$ cat src/rtl/fetch_pkg.sv
`default_nettype none
// fetch_pkg: shared state encoding and constants for the instruction-fetch stage.
// Optional feature macro: FETCH_MISALIGN_EN (adds the S_FAULT state).
package fetch_pkg;

  localparam int unsigned INSTR_BYTES      = 4;
  localparam logic [31:0] DEFAULT_RESET_PC = 32'h0000_0000;

  typedef enum logic [2:0] {
    S_IDLE  = 3'd0,
    S_REQ   = 3'd1,
    S_WAIT  = 3'd2,
    S_DRAIN = 3'd3,
    S_HOLD  = 3'd4
`ifdef FETCH_MISALIGN_EN
    ,
    S_FAULT = 3'd5
`endif
  } fetch_state_e;

endpackage
`default_nettype wire

$ cat src/rtl/fetch_buffer.sv
`default_nettype none
// fetch_buffer: one-entry {pc, instr} holding register; clear wins over load.
module fetch_buffer
  import fetch_pkg::*;
#(
  parameter int unsigned XLEN = 32
) (
  input  logic            clk,
  input  logic            reset,
  input  logic            load_i,
  input  logic            clear_i,
  input  logic [XLEN-1:0] pc_i,
  input  logic [XLEN-1:0] instr_i,
  output logic [XLEN-1:0] pc_o,
  output logic [XLEN-1:0] instr_o,
  output logic            full_o
);

  logic            full_q;
  logic [XLEN-1:0] pc_q;
  logic [XLEN-1:0] instr_q;

  always_ff @(posedge clk or negedge reset) begin
    if (!reset) begin
      full_q  <= 1'b0;
      pc_q    <= '0;
      instr_q <= '0;
    end else if (clear_i) begin
      full_q  <= 1'b0;
    end else if (load_i) begin
      full_q  <= 1'b1;
      pc_q    <= pc_i;
      instr_q <= instr_i;
    end
  end

  assign pc_o    = pc_q;
  assign instr_o = instr_q;
  assign full_o  = full_q;

endmodule
`default_nettype wire

$ cat src/rtl/if_stage.sv
`default_nettype none
// if_stage: PC owner, single-outstanding imem fetch FSM with stall hold and redirect flush.
// Optional feature macro: FETCH_MISALIGN_EN (misaligned redirect -> S_FAULT, fault_o).
module if_stage
  import fetch_pkg::*;
#(
  parameter int unsigned     XLEN     = 32,
  parameter logic [XLEN-1:0] RESET_PC = XLEN'(DEFAULT_RESET_PC)
) (
  input  logic            clk,
  input  logic            reset,
  input  logic            stall_i,
  input  logic            redirect_i,
  input  logic [XLEN-1:0] redirect_pc_i,
  output logic            imem_req_o,
  output logic [XLEN-1:0] imem_addr_o,
  input  logic            imem_gnt_i,
  input  logic            imem_rvalid_i,
  input  logic [XLEN-1:0] imem_rdata_i,
  output logic [XLEN-1:0] pc_o,
  output logic [XLEN-1:0] instr_o,
  output logic            valid_o,
  output logic            fault_o
);

  localparam logic [XLEN-1:0] STEP       = XLEN'(INSTR_BYTES);
  localparam logic [XLEN-1:0] ALIGN_MASK = ~(XLEN'(INSTR_BYTES - 1));

  fetch_state_e    state_q, state_d;
  logic [XLEN-1:0] pc_q, pc_d;
  logic [XLEN-1:0] req_pc_q, req_pc_d;
  logic [XLEN-1:0] out_pc_q, out_pc_d;
  logic [XLEN-1:0] out_instr_q, out_instr_d;
  logic            out_valid_q, out_valid_d;

  logic            buf_load, buf_clear, buf_full;
  logic [XLEN-1:0] buf_pc, buf_instr;
  logic [XLEN-1:0] target;
  logic            still_out;

`ifdef FETCH_MISALIGN_EN
  logic fault_q, fault_d;
  logic fault_pend_q, fault_pend_d;
  logic misaligned;

  assign target     = redirect_pc_i;
  assign misaligned = |redirect_pc_i[1:0];
`else
  assign target     = redirect_pc_i & ALIGN_MASK;
`endif

  // A granted request whose response has not yet arrived (and will not arrive this cycle).
  always_comb begin
    still_out = 1'b0;
    unique case (state_q)
      S_REQ:           still_out = imem_gnt_i;
      S_WAIT, S_DRAIN: still_out = !imem_rvalid_i;
`ifdef FETCH_MISALIGN_EN
      S_FAULT:         still_out = fault_pend_q && !imem_rvalid_i;
`endif
      default:         still_out = 1'b0;
    endcase
  end

  always_comb begin
    state_d     = state_q;
    pc_d        = pc_q;
    req_pc_d    = req_pc_q;
    out_pc_d    = out_pc_q;
    out_instr_d = out_instr_q;
    out_valid_d = out_valid_q;
    buf_load    = 1'b0;
    buf_clear   = 1'b0;
`ifdef FETCH_MISALIGN_EN
    fault_d      = fault_q;
    fault_pend_d = fault_pend_q;
`endif
    if (redirect_i) begin
      out_valid_d = 1'b0;
      buf_clear   = 1'b1;
      pc_d        = target;
      state_d     = still_out ? S_DRAIN : S_REQ;
`ifdef FETCH_MISALIGN_EN
      fault_d      = misaligned;
      fault_pend_d = still_out;
      if (misaligned) state_d = S_FAULT;
`endif
    end else begin
      if (!stall_i) out_valid_d = 1'b0;
      unique case (state_q)
        S_IDLE: state_d = S_REQ;
        S_REQ: begin
          if (imem_gnt_i) begin
            req_pc_d = pc_q;
            pc_d     = pc_q + STEP;
            state_d  = S_WAIT;
          end
        end
        S_WAIT: begin
          if (imem_rvalid_i) begin
            if (stall_i) begin
              buf_load = 1'b1;
              state_d  = S_HOLD;
            end else begin
              out_pc_d    = req_pc_q;
              out_instr_d = imem_rdata_i;
              out_valid_d = 1'b1;
              state_d     = S_REQ;
            end
          end
        end
        S_HOLD: begin
          if (!stall_i) begin
            out_pc_d    = buf_pc;
            out_instr_d = buf_instr;
            out_valid_d = buf_full;
            buf_clear   = 1'b1;
            state_d     = S_REQ;
          end
        end
        S_DRAIN: begin
          if (imem_rvalid_i) state_d = S_REQ;
        end
`ifdef FETCH_MISALIGN_EN
        S_FAULT: begin
          if (imem_rvalid_i) fault_pend_d = 1'b0;
        end
`endif
        default: state_d = S_IDLE;
      endcase
    end
  end

  always_ff @(posedge clk or negedge reset) begin
    if (!reset) begin
      state_q     <= S_IDLE;
      pc_q        <= RESET_PC;
      req_pc_q    <= '0;
      out_pc_q    <= '0;
      out_instr_q <= '0;
      out_valid_q <= 1'b0;
`ifdef FETCH_MISALIGN_EN
      fault_q      <= 1'b0;
      fault_pend_q <= 1'b0;
`endif
    end else begin
      state_q     <= state_d;
      pc_q        <= pc_d;
      req_pc_q    <= req_pc_d;
      out_pc_q    <= out_pc_d;
      out_instr_q <= out_instr_d;
      out_valid_q <= out_valid_d;
`ifdef FETCH_MISALIGN_EN
      fault_q      <= fault_d;
      fault_pend_q <= fault_pend_d;
`endif
    end
  end

  fetch_buffer #(
    .XLEN(XLEN)
  ) u_fetch_buffer (
    .clk     (clk),
    .reset   (reset),
    .load_i  (buf_load),
    .clear_i (buf_clear),
    .pc_i    (req_pc_q),
    .instr_i (imem_rdata_i),
    .pc_o    (buf_pc),
    .instr_o (buf_instr),
    .full_o  (buf_full)
  );

  assign imem_req_o  = (state_q == S_REQ);
  assign imem_addr_o = pc_q;
  assign pc_o        = out_pc_q;
  assign instr_o     = out_instr_q;
  assign valid_o     = out_valid_q;
`ifdef FETCH_MISALIGN_EN
  assign fault_o     = fault_q;
`else
  assign fault_o     = 1'b0;
`endif

endmodule
`default_nettype wire

$ cat config.mk
export PLATFORM = asap7
export DESIGN_NAME = if_stage
export DESIGN_NICKNAME = d
export VERILOG_FILES = /design/src/rtl/fetch_pkg.sv /design/src/rtl/fetch_buffer.sv /design/src/rtl/if_stage.sv
export SDC_FILE = /design/constraint.sdc
export NUM_CORES = 1
export LEC_CHECK = 0
export BUFFER_PORTS_ARGS = -buffer_cell BUFx2_ASAP7_75t_R
export CAP_MARGIN = 40
export CELL_PAD_IN_SITES_DETAIL_PLACEMENT = 1
export CELL_PAD_IN_SITES_GLOBAL_PLACEMENT = 1
export CORE_ASPECT_RATIO = 1.5
export CORE_MARGIN = 1.5
export CORE_UTILIZATION = 42
export CORNER = WC
export DETAILED_ROUTE_END_ITERATION = 10
export GPL_ROUTABILITY_DRIVEN = 0
export PLACE_DENSITY_LB_ADDON = 0.1
export SYNTH_ARGS = -nofsm -noshare
export SYNTH_HDL_FRONTEND = slang
export SYNTH_HIERARCHICAL = 1
export SYNTH_MINIMUM_KEEP_SIZE = 0
export SYNTH_SLANG_ARGS = --single-unit
$ cat constraint.sdc
# times in ps, capacitances in fF
create_clock -name clk -period 460 [get_ports clk]
set_input_delay 115 -clock clk [delete_from_list [all_inputs] [get_ports clk]]
set_output_delay 115 -clock clk [all_outputs]
set_load 1 [all_outputs]
==> results of run 1 <==
cell families after synthesis:
group                     after synthesis  share of synthesized area, %
AOI/OAI and AO/OA                     271                         20.10
buffers and inverters                 310                         12.34
xor gates and xnor gates               20                         2.196
DFF                                   193                         50.09
other                                   3                       0.08985
and+or+nand+nor                       245                         15.18
Yosys cell counts:
cell         instances
INVx1              231
DFFASRHQNx1        193
AND3x1              71
OA211x2             68
NAND2x1             67
AOI21x1             61
AO21x2              60
BUFx2               58
OR3x1               45
OA21x2              35
AO21x1              32
AND2x2              22
XNOR2x2             20
OR4x1               17
BUFx6f              14
OAI21x1              8
OR5x1                7
BUFx12f              6
NOR2x1               5
AO32x1               4
OR2x2                3
OR5x2                3
AO22x1               2
OR2x4                2
TIEHIx1              2
AND4x1               1
AO221x1              1
INVx3                1
NAND2x2              1
OR4x2                1
TIELOx1              1
worst max-delay path by stage:
stage          slack [ps]             from              end
2_1_floorplan         -40   imem_addr_o[4]  imem_addr_o[20]
3_3_place_gp            2       imem_gnt_i  imem_addr_o[30]
3_5_place_dp            1       imem_gnt_i  imem_addr_o[30]
4_1_cts               0.2   imem_addr_o[4]  imem_addr_o[20]
5_1_grt                -7   imem_addr_o[2]  imem_addr_o[20]
6_report               -2  imem_addr_o[11]  imem_addr_o[30]
layout make-up:
type,instances,area (µm²)
Sequential cell,193,73.16
Clock buffer,26,6.736
Inverter,232,10.19
Multi-Input combinational cell,536,54.89
Fill cell,2466,166.3
Tap cell,168,4.899
Clock inverter,6,0.5103
Timing Repair Buffer,235,18.75
Tie cell,198,8.661
cell usage in the layout (no fill, tap or decap), types with 32 or more instances in the layout:
cell and count:
TIEHIx1 193, NAND2x1 67, DFFASRHQNx1 193, BUFx2 204, OA21x2 35, AOI21x1 61, AO21x1 32, OR3x1 44
AO21x2 60, INVx1 230, AND3x1 68, OA211x2 68
metrics by stage:
stage               setup TNS, ps  instances
detailed placement              0       1559
global placement                0       1559
global route               -22.82       1594
CTS                             0       1593
finish                     -2.427       1594
floorplan                  -73.67       1237
power groups by stage:
stage | Sequential [mW] | Combinational (mW) | Clock, mW
final | 0.513 | 0.282 | 0.398
after global routing | 0.519 | 0.302 | 0.416
after CTS | 0.514 | 0.285 | 0.404
after detailed placement | 0.521 | 0.283 | 0
after global placement | 0.519 | 0.280 | 0
after floorplan | 0.515 | 0.192 | 0
sequential cells by signal, summed over array words and instances (netlist names):
register                flops
state_q                     3
imem_addr_o                30
pc_o                       32
u_fetch_buffer/pc_o        32
req_pc_q                   30
u_fetch_buffer/instr_o     32
u_fetch_buffer/full_o       1
valid_o                     1
instr_o                    32
metal layers:
metal	wire, µm	GRT usage (%)	vias up	part of all wire [%]
M6	0	0	0	0
M2	1319	19.37	5955	39
M7	0	0	-	0
M4	278	2.972	82	8.2
M5	72	1.863	0	2.1
M3	1702	18.39	448	50
M1	-	-	3903	-
repair_timing:
item	4_1_cts	5_1_grt
setup buffers	2	1
gates cloned	0	0
hold buffers	0	0
pin swaps	4	2
resized for setup	1	7
endpoints found under the setup margin	4	29
==> flow_summary.yaml, run 1 <==
clocking:
  htreeDepth: 4
  root_buffer: "BUFx8"
  cts.path.max_buffers: 2
  clkLatencyLatePin_ps: 116
  cts.reportedPaths.clkPinSlew_ps: 21
  cts_tree: "built"
  cts_sinks: 193
  cts_buffers: 17
timing:
  slew_viol_final: 0
  fin_crit_sh_pct: 100.5
  tightest_slew_ps: 276.4
  finalHoldViolCount: 0
  maxSlewHeadroom_pct: 13.62
  final.setup_skew_ps: 9.452
  max_freq_ghz: 2.163
  setup_viol: 1
  setup_ws_ps: -2.427
  final.min_clock_period_ps: 462.4
  rsz0062_at_grt: "true"
  hold_ws_ps: 5.306
pwr:
  p_comb_share_pct: 23.6
  power_density_mw_per_mm2: 6709
  ir_drop_mv: 2.576
  power_frac_seq_pct: 43.0
  power_mw: 1.193
  p_int_mw: 0.8483
  switchingPower_mw: 0.3427
  swShare_pct: 28.73
  pwr-share-clk_pct: 33.4
  leakage_nw: 1814
floorplan:
  die_w_um: 18.23
  fp.dieH_um: 25.84
  start_util_pct: 42.44
  core_um2: 344.1
  rows: 84
  dieArea_um2: 470.9
  ios: 169
logic_synthesis:
  synth-seq-area-share_pct: 50.09
  synth-seq-cells: 193
  postSynthAreaPerCell_um2: 0.1402
  netlist_area_um2: 146.0
  synth_area_leaders: "DFFASRHQNx1 50%, INVx1 6.9%, OA211x2 5.4%"
  synthCells: 1042
  yosysWarnings: 33
  synth_top_area_share_pct: 50.09
  synth_cell_type_count: 31
  yosys.area.top_type: "DFFASRHQNx1"
setup_path:
  cp.arrival_ps: 563
  cp-end-kind: "flop"
  ff2ff_path_depth: 5
  cp_slowest_stage_delay_ps: 102
  r2r_start: "imem_addr_o[11]"
  cp_data_required_time_ps: 561
  crit_family: "simple AND/OR/NAND/NOR gates"
  rr_endpoint: "imem_addr_o[30]"
  worst-r2r-setup-slack_ps: -2
  startpoint_type: "flop"
  crit_fanout: 3
  criticalPathCategory: "flop to flop"
  cp_slowest_cell: "DFFASRHQNx1"
  crit_buf_inv: 0
  path_cells: "OR4x2, OR5x1, OR3x1, OR4x1, OA211x2"
  path_depth: 5
detailed_routing:
  vias: 10390
  wl_per_cell_um: 2.116
  dr.pass1.iters: 6
  viasPerCell: 6.517
  drc_errors: 0
  wirelength_mm: 3.373
  first_iter_violations: 175
  antenna_left: 0
finish:
  final_util_pct: 51.67
  finalInstanceArea_um2: 177.8
  insertedDiodeCount: 0
  nNetsFinal: 1483
  drive_above_1_share_pct: 34.22
  areaGrowthSynthToFinish_pct: 21.74
job:
  maxCapViolCount: 0
place:
  pre_cts_ws_ps: 1.312
  dpl-instance-area_um2: 170.1
  io_buffers: 163
  hpwl_mm: 2.444
outcome:
  violations: "setup timing"
  status: "finished with violations"
global_route:
  grt_pass1_vias: 9844
  grt_use_total_pct: 8.736
  overflow: 0
  grt_pass1_wl_mm: 5.269
  grt_max_degree: 81
hold_path:
  hp-class: "input port to asynchronous set/reset pin"
Power figures use the tool's default switching activity.
==> inputs of run 2 (changes only) <==
- CORE_UTILIZATION: 42 -> 46
- SYNTH_HIERARCHICAL: 1 -> unset
- SYNTH_MINIMUM_KEEP_SIZE: 0 -> unset
- clock period: 460 -> 430 ps (I/O delays scaled with it)
==> run 2 against run 1 <==
Against the previous run:
- final area grew 1.7%
- die area shrank 12%
- synthesized area shrank 6.0%
- critical endpoint is now imem_addr_o[19]
- routed wire length shrank 1.8%
- first-iteration DRC count grew 5.7%
- critical path depth is the same
- utilization grew 10 points
- the run still ends with setup timing unresolved
- clock skew shrank 1.1 ps
==> flow_summary.yaml, run 2 <==
global_route:
  grt_max_degree: 59
  grt_pass1_vias: 9696
  grt_use_total_pct: 9.436
  overflow: 0
  gr-usage-m2_pct: 19.90
  globalRoutem4Util_pct: 2.805
  grt-busiest-layer: "M3"
  grt_pass1_wl_mm: 5.103
  grt_use_m3_pct: 20.38
pwr:
  power_density_mw_per_mm2: 9018
  ir_drop_mv: 2.893
  leakage_nw: 1901
timing:
  tightest_slew_ps: 180.1
  final.setup_skew_ps: 8.329
  setup_viol: 55
  maxSlewHeadroom_pct: 43.71
  final.min_clock_period_ps: 478.0
  rsz0062_at_grt: "true"
  setup_ws_ps: -47.99
  max_freq_ghz: 2.092
  finalHoldViolCount: 0
  slew_viol_final: 0
  fin_crit_sh_pct: 111.2
logic_synthesis:
  synth_cell_type_count: 36
  postSynthAreaPerCell_um2: 0.1467
  synth-seq-area-share_pct: 52.19
  synth.most_common_cell: "DFFASRHQNx1"
  synth-seq-cells: 189
  synth_common_cells: "189 x DFFASRHQNx1, 131 x INVx1, 126 x NAND2x1, 92 x AO21x1, 68 x OA211x2"
  synthFlopType: "DFFASRHQNx1"
  async_reset_ff_share_pct: 100.0
  yosysWarnings: 1
  netlist_area_um2: 137.3
  synth_area_leaders: "DFFASRHQNx1 52%, NAND2x1 8.0%, AO21x1 5.9%"
  synthCells: 936
  yosys.area.top_type: "DFFASRHQNx1"
  synth_top_area_share_pct: 52.19
finish:
  finalInstanceArea_um2: 180.7
  areaGrowthSynthToFinish_pct: 31.66
  final_common_cell: "BUFx2"
  insertedDiodeCount: 0
  finalNonFillerCells: 1569
  drive_above_1_share_pct: 40.07
  nNetsFinal: 1474
  final_util_pct: 61.92
  most-common-layout-cells: "222 x BUFx2, 189 x DFFASRHQNx1, 189 x TIEHIx1"
detailed_routing:
  wl_per_cell_um: 2.111
  wirelength_mm: 3.312
  dr.pass1.iters: 4
  first_iter_violations: 185
  vias: 10150
  antenna_left: 0
  viasPerCell: 6.469
  drc_errors: 0
clocking:
  clkLatencyLatePin_ps: 127
  htreeDepth: 4
  cts_tree: "built"
  cts_buffers: 17
  cts.path.max_buffers: 2
  cts.reportedPaths.clkPinSlew_ps: 25
  cts_sinks: 189
  root_buffer: "BUFx4"
setup_path:
  cp-end-kind: "flop"
  cp_data_required_time_ps: 524
  crit_fanout: 5
  criticalPathCategory: "flop to flop"
  cp.arrival_ps: 572
  startpoint_type: "flop"
outcome:
  status: "finished with violations"
  violations: "setup timing"
hold_path:
  hp-class: "input port to asynchronous set/reset pin"
place:
  dpl-instance-area_um2: 166.4
  numPlacedInstances: 1473
  pre_cts_ws_ps: -44.72
  hpwl_mm: 2.385
  io_buffers: 161
floorplan:
  die_w_um: 17.11
  rows: 77
  dieArea_um2: 413.2
  start_util_pct: 47.03
  fp.dieH_um: 24.16
  core_um2: 291.9
  ios: 169
job:
  maxCapViolCount: 0
-- run 2: changes by cell type after synthesis, moves of 29 or more --
cell     change
INVx1      -100
AND3x1      -62
AO21x1      +60
AO21x2      -59
NAND2x1     +59
NOR2x1      +37
OR3x1       -33
OA21x2      +29
-- run 2: report_power, final --
part	leakage [nW]	switching, mW	total [mW]	internal (mW)
Clock	110	0.138	0.337	0.198
Combinational	1320	0.247	0.565	0.317
Sequential	476	0.105	0.729	0.623
Total	1900	0.490	1.63	1.14
-- run 2: layout make-up --
type                       instances  area, µm²
timing repair buffer             325      29.16
clock buffer                      28      5.293
tap                              154      4.491
multi-input combinational        545      55.07
clock inverter                     2     0.1458
tie                              194      8.486
fill                            2172      111.1
inverter                         132      6.459
sequential                       189      71.65
-- run 2: kinds of logic after synthesis --
| group | Yosys count | share of synthesized area, % |
|---|---|---|
| AOI/OAI and AO/OA | 277 | 21.20 |
| and+or+nand+nor | 250 | 16.55 |
| buffers and inverters | 201 | 7.997 |
| DFF | 189 | 52.19 |
| xor gates and xnor gates | 17 | 2.007 |
| other | 2 | 0.06372 |
-- run 2: repair_timing --
item                                    4_1_cts  5_1_grt
endpoints found under the setup margin      102      164
hold buffers                                  1        6
cloned                                        3        0
endpoints found under the hold margin        39        6
pin swaps                                    26       16
setup buffers                                29       28
resized for setup                            82       63
-- run 2: routing by layer --
layer | up-vias | wire, µm
M2 | 5770 | 1217
M7 | - | 0
M1 | 3814 | -
M4 | 90 | 242
M5 | 0 | 110
M6 | 0 | 0
M3 | 476 | 1741
-- run 2: critical path: stages (launching register included) --
cell and delay (ps):
DFFASRHQNx1 96, OR5x1 105, OR4x2 99, OR5x2 88, XNOR2x1 24, AO21x1 31
-- run 2: final timing paths --
| check | startpoint | endpoint | slack (ps) | cells after the start |
|---|---|---|---|---|
| worst min-delay path | reset | req_pc_q[26] | 10 | 2 |
| worst min register to register | instr_o[20] | instr_o[20] | 83 | 1 |
| worst max register to register | imem_addr_o[3] | imem_addr_o[19] | -48 | 5 |
| max in group asynchronous | reset | instr_o[9] | 252 | 3 |
| worst max-delay path | imem_addr_o[3] | imem_addr_o[19] | -48 | 5 |
| min in group clk | redirect_pc_i[3] | imem_addr_o[3] | 13 | 2 |
-- run 2: per-stage QoR --
stage	TNS, ps	hold WS (ps)	total power [mW]
4_1_cts	-502.2	0.9297	1.619
2_1_floorplan	-529.7	79.25	1.095
6_report	-840.1	10.04	1.630
3_3_place_gp	-438.4	83.45	1.245
5_1_grt	-1327	1.618	1.693
3_5_place_dp	-541.8	84.31	1.257
==> inputs of run 3 (changes only) <==
- CORE_MARGIN: 1.5 -> 1
==> run 3 against run 2 <==
Against the previous run:
- the run still ends with setup timing unresolved
- highest routed layer is now M7
- critical path type unchanged
- clock power shrank 4%
- critical path depth is the same
- worst hold slack lost 4.7 ps
- via count grew 3.5%
- total power grew 1.7%
- combinational power grew 5.8%
- final area grew 4.7%
- sequential cell count is the same
- sequential power grew 1%
==> flow_summary.yaml, run 3 (synthesis results as in run 2) <==
finish:
  fillers: 2193
  nNetsFinal: 1507
  finalNonFillerCells: 1606
  most-common-layout-cells: "226 x BUFx2, 189 x DFFASRHQNx1, 189 x TIEHIx1"
  areaGrowthSynthToFinish_pct: 37.89
  insertedDiodeCount: 0
  drive_above_1_share_pct: 43.10
  final_common_cell: "BUFx2"
clocking:
  clkLatencyLatePin_ps: 128
  root_buffer: "BUFx4"
  cts_buffers: 17
  cts_sinks: 189
  cts.path.max_buffers: 2
  cts.reportedPaths.clkPinSlew_ps: 26
  cts_tree: "built"
  htreeDepth: 4
pwr:
  power_frac_seq_pct: 44.5
  pwr-share-clk_pct: 19.5
  swShare_pct: 31.13
  power_mw: 1.658
  p_comb_share_pct: 36.1
  switchingPower_mw: 0.5160
  p_int_mw: 1.139
  power_density_mw_per_mm2: 8757
  leakage_nw: 2251
  ir_drop_mv: 3.182
floorplan:
  dieArea_um2: 373.0
  fp.dieH_um: 23.16
  ios: 169
  rows: 78
  die_w_um: 16.11
  start_util_pct: 46.43
  core_um2: 295.7
setup_path:
  cp_data_required_time_ps: 527
  r2r_start: "imem_addr_o[4]"
  cp-end-kind: "flop"
  cp.arrival_ps: 575
  worst-r2r-setup-slack_ps: -48
  ff2ff_path_depth: 5
  criticalPathCategory: "flop to flop"
  startpoint_type: "flop"
  crit_fanout: 8
  rr_endpoint: "imem_addr_o[27]"
timing:
  final.setup_skew_ps: 7.930
  fin_setup_tns_ps: -3184
  maxSlewHeadroom_pct: 50.34
  rsz0062_at_grt: "true"
  setup_viol: 147
  tightest_slew_ps: 158.9
  fin_crit_sh_pct: 111.2
  setup_ws_ps: -48.18
  finalHoldViolCount: 0
  max_freq_ghz: 2.091
  final.min_clock_period_ps: 478.2
  slew_viol_final: 0
global_route:
  grt_use_total_pct: 10.40
  grt_pass1_vias: 9444
  overflow: 0
  grt_max_degree: 57
  grt_pass1_wl_mm: 4.963
detailed_routing:
  wirelength_mm: 3.469
  antenna_left: 0
  first_iter_violations: 200
  drc_errors: 0
  viasPerCell: 6.544
  dr.pass1.iters: 4
  vias: 10510
  wl_per_cell_um: 2.160
outcome:
  violations: "setup timing"
  status: "finished with violations"
place:
  hpwl_mm: 2.253
  io_buffers: 161
  numPlacedInstances: 1468
job:
  maxCapViolCount: 0
hold_path:
  hp-class: "input port to asynchronous set/reset pin"
[run 3: worst max-delay path, cell delays in order, from the launching register on]
cell and delay (ps):
DFFASRHQNx1 100, OR5x1 101, OR4x2 100, OR4x1 71, XNOR2x2 47, AO21x1 27
[run 3: power groups by stage]
stage	clock [mW]	combinational [mW]	sequential, mW
6_report	0.323	0.598	0.737
5_1_grt	0.340	0.629	0.747
4_1_cts	0.327	0.547	0.729
3_5_place_dp	0	0.516	0.739
3_3_place_gp	0	0.509	0.735
2_1_floorplan	0	0.372	0.724
[run 3: per-stage QoR]
step | cell area (µm²) | utilization [%] | worst slack, ps | hold WS (ps)
after floorplan | 145.9 | - | -41.34 | 79.25
after global placement | 165.9 | 56.10 | -38.35 | 83.64
after detailed placement | 165.9 | 56.10 | -39.62 | 83.86
after CTS | 177.6 | 60.05 | -35.70 | 0.5230
after global routing | 189.3 | 64.02 | -56.15 | 0.7205
final | 189.3 | 64.02 | -48.18 | 5.293
[run 3: repair_timing]
action	4_1_cts	5_1_grt
gates resized for setup	94	158
hold buffers	3	7
pin swaps	19	35
endpoints found under the setup margin	154	198
gates cloned	7	24
setup buffers	33	35
endpoints found under the hold margin	39	7
[run 3: layout make-up]
class                           count  area, µm²  area share [%]
Sequential cell                   189      71.65           37.85
Clock buffer                       25      4.549           2.403
Multi-Input combinational cell    545      56.16           29.67
Tap cell                          156      4.549           2.403
Timing Repair Buffer              358      36.89           19.49
Inverter                          132      6.415           3.389
Tie cell                          194      8.486           4.482
Clock inverter                      7     0.6124          0.3235
[run 3: how the worst max path moves through the flow]
stage | startpoint | end | cells after the start
final | imem_addr_o[4] | imem_addr_o[27] | 5
after floorplan | imem_addr_o[4] | imem_addr_o[21] | 6
after global routing | imem_addr_o[4] | imem_addr_o[16] | 5
after CTS | imem_addr_o[2] | imem_addr_o[27] | 5
after global placement | imem_addr_o[6] | imem_addr_o[19] | 5
after detailed placement | imem_addr_o[6] | imem_addr_o[19] | 5
[run 3: routing by layer]
metal / wire length (µm) / vias to the layer above / track usage (%)
M2: 1222 / 5988 / 22.41
M7: 1 / - / 0
M5: 97 / 2 / 2.753
M1: - / 3882 / -
M3: 1895 / 541 / 22.73
M4: 251 / 94 / 2.795
M6: 0 / 2 / 0
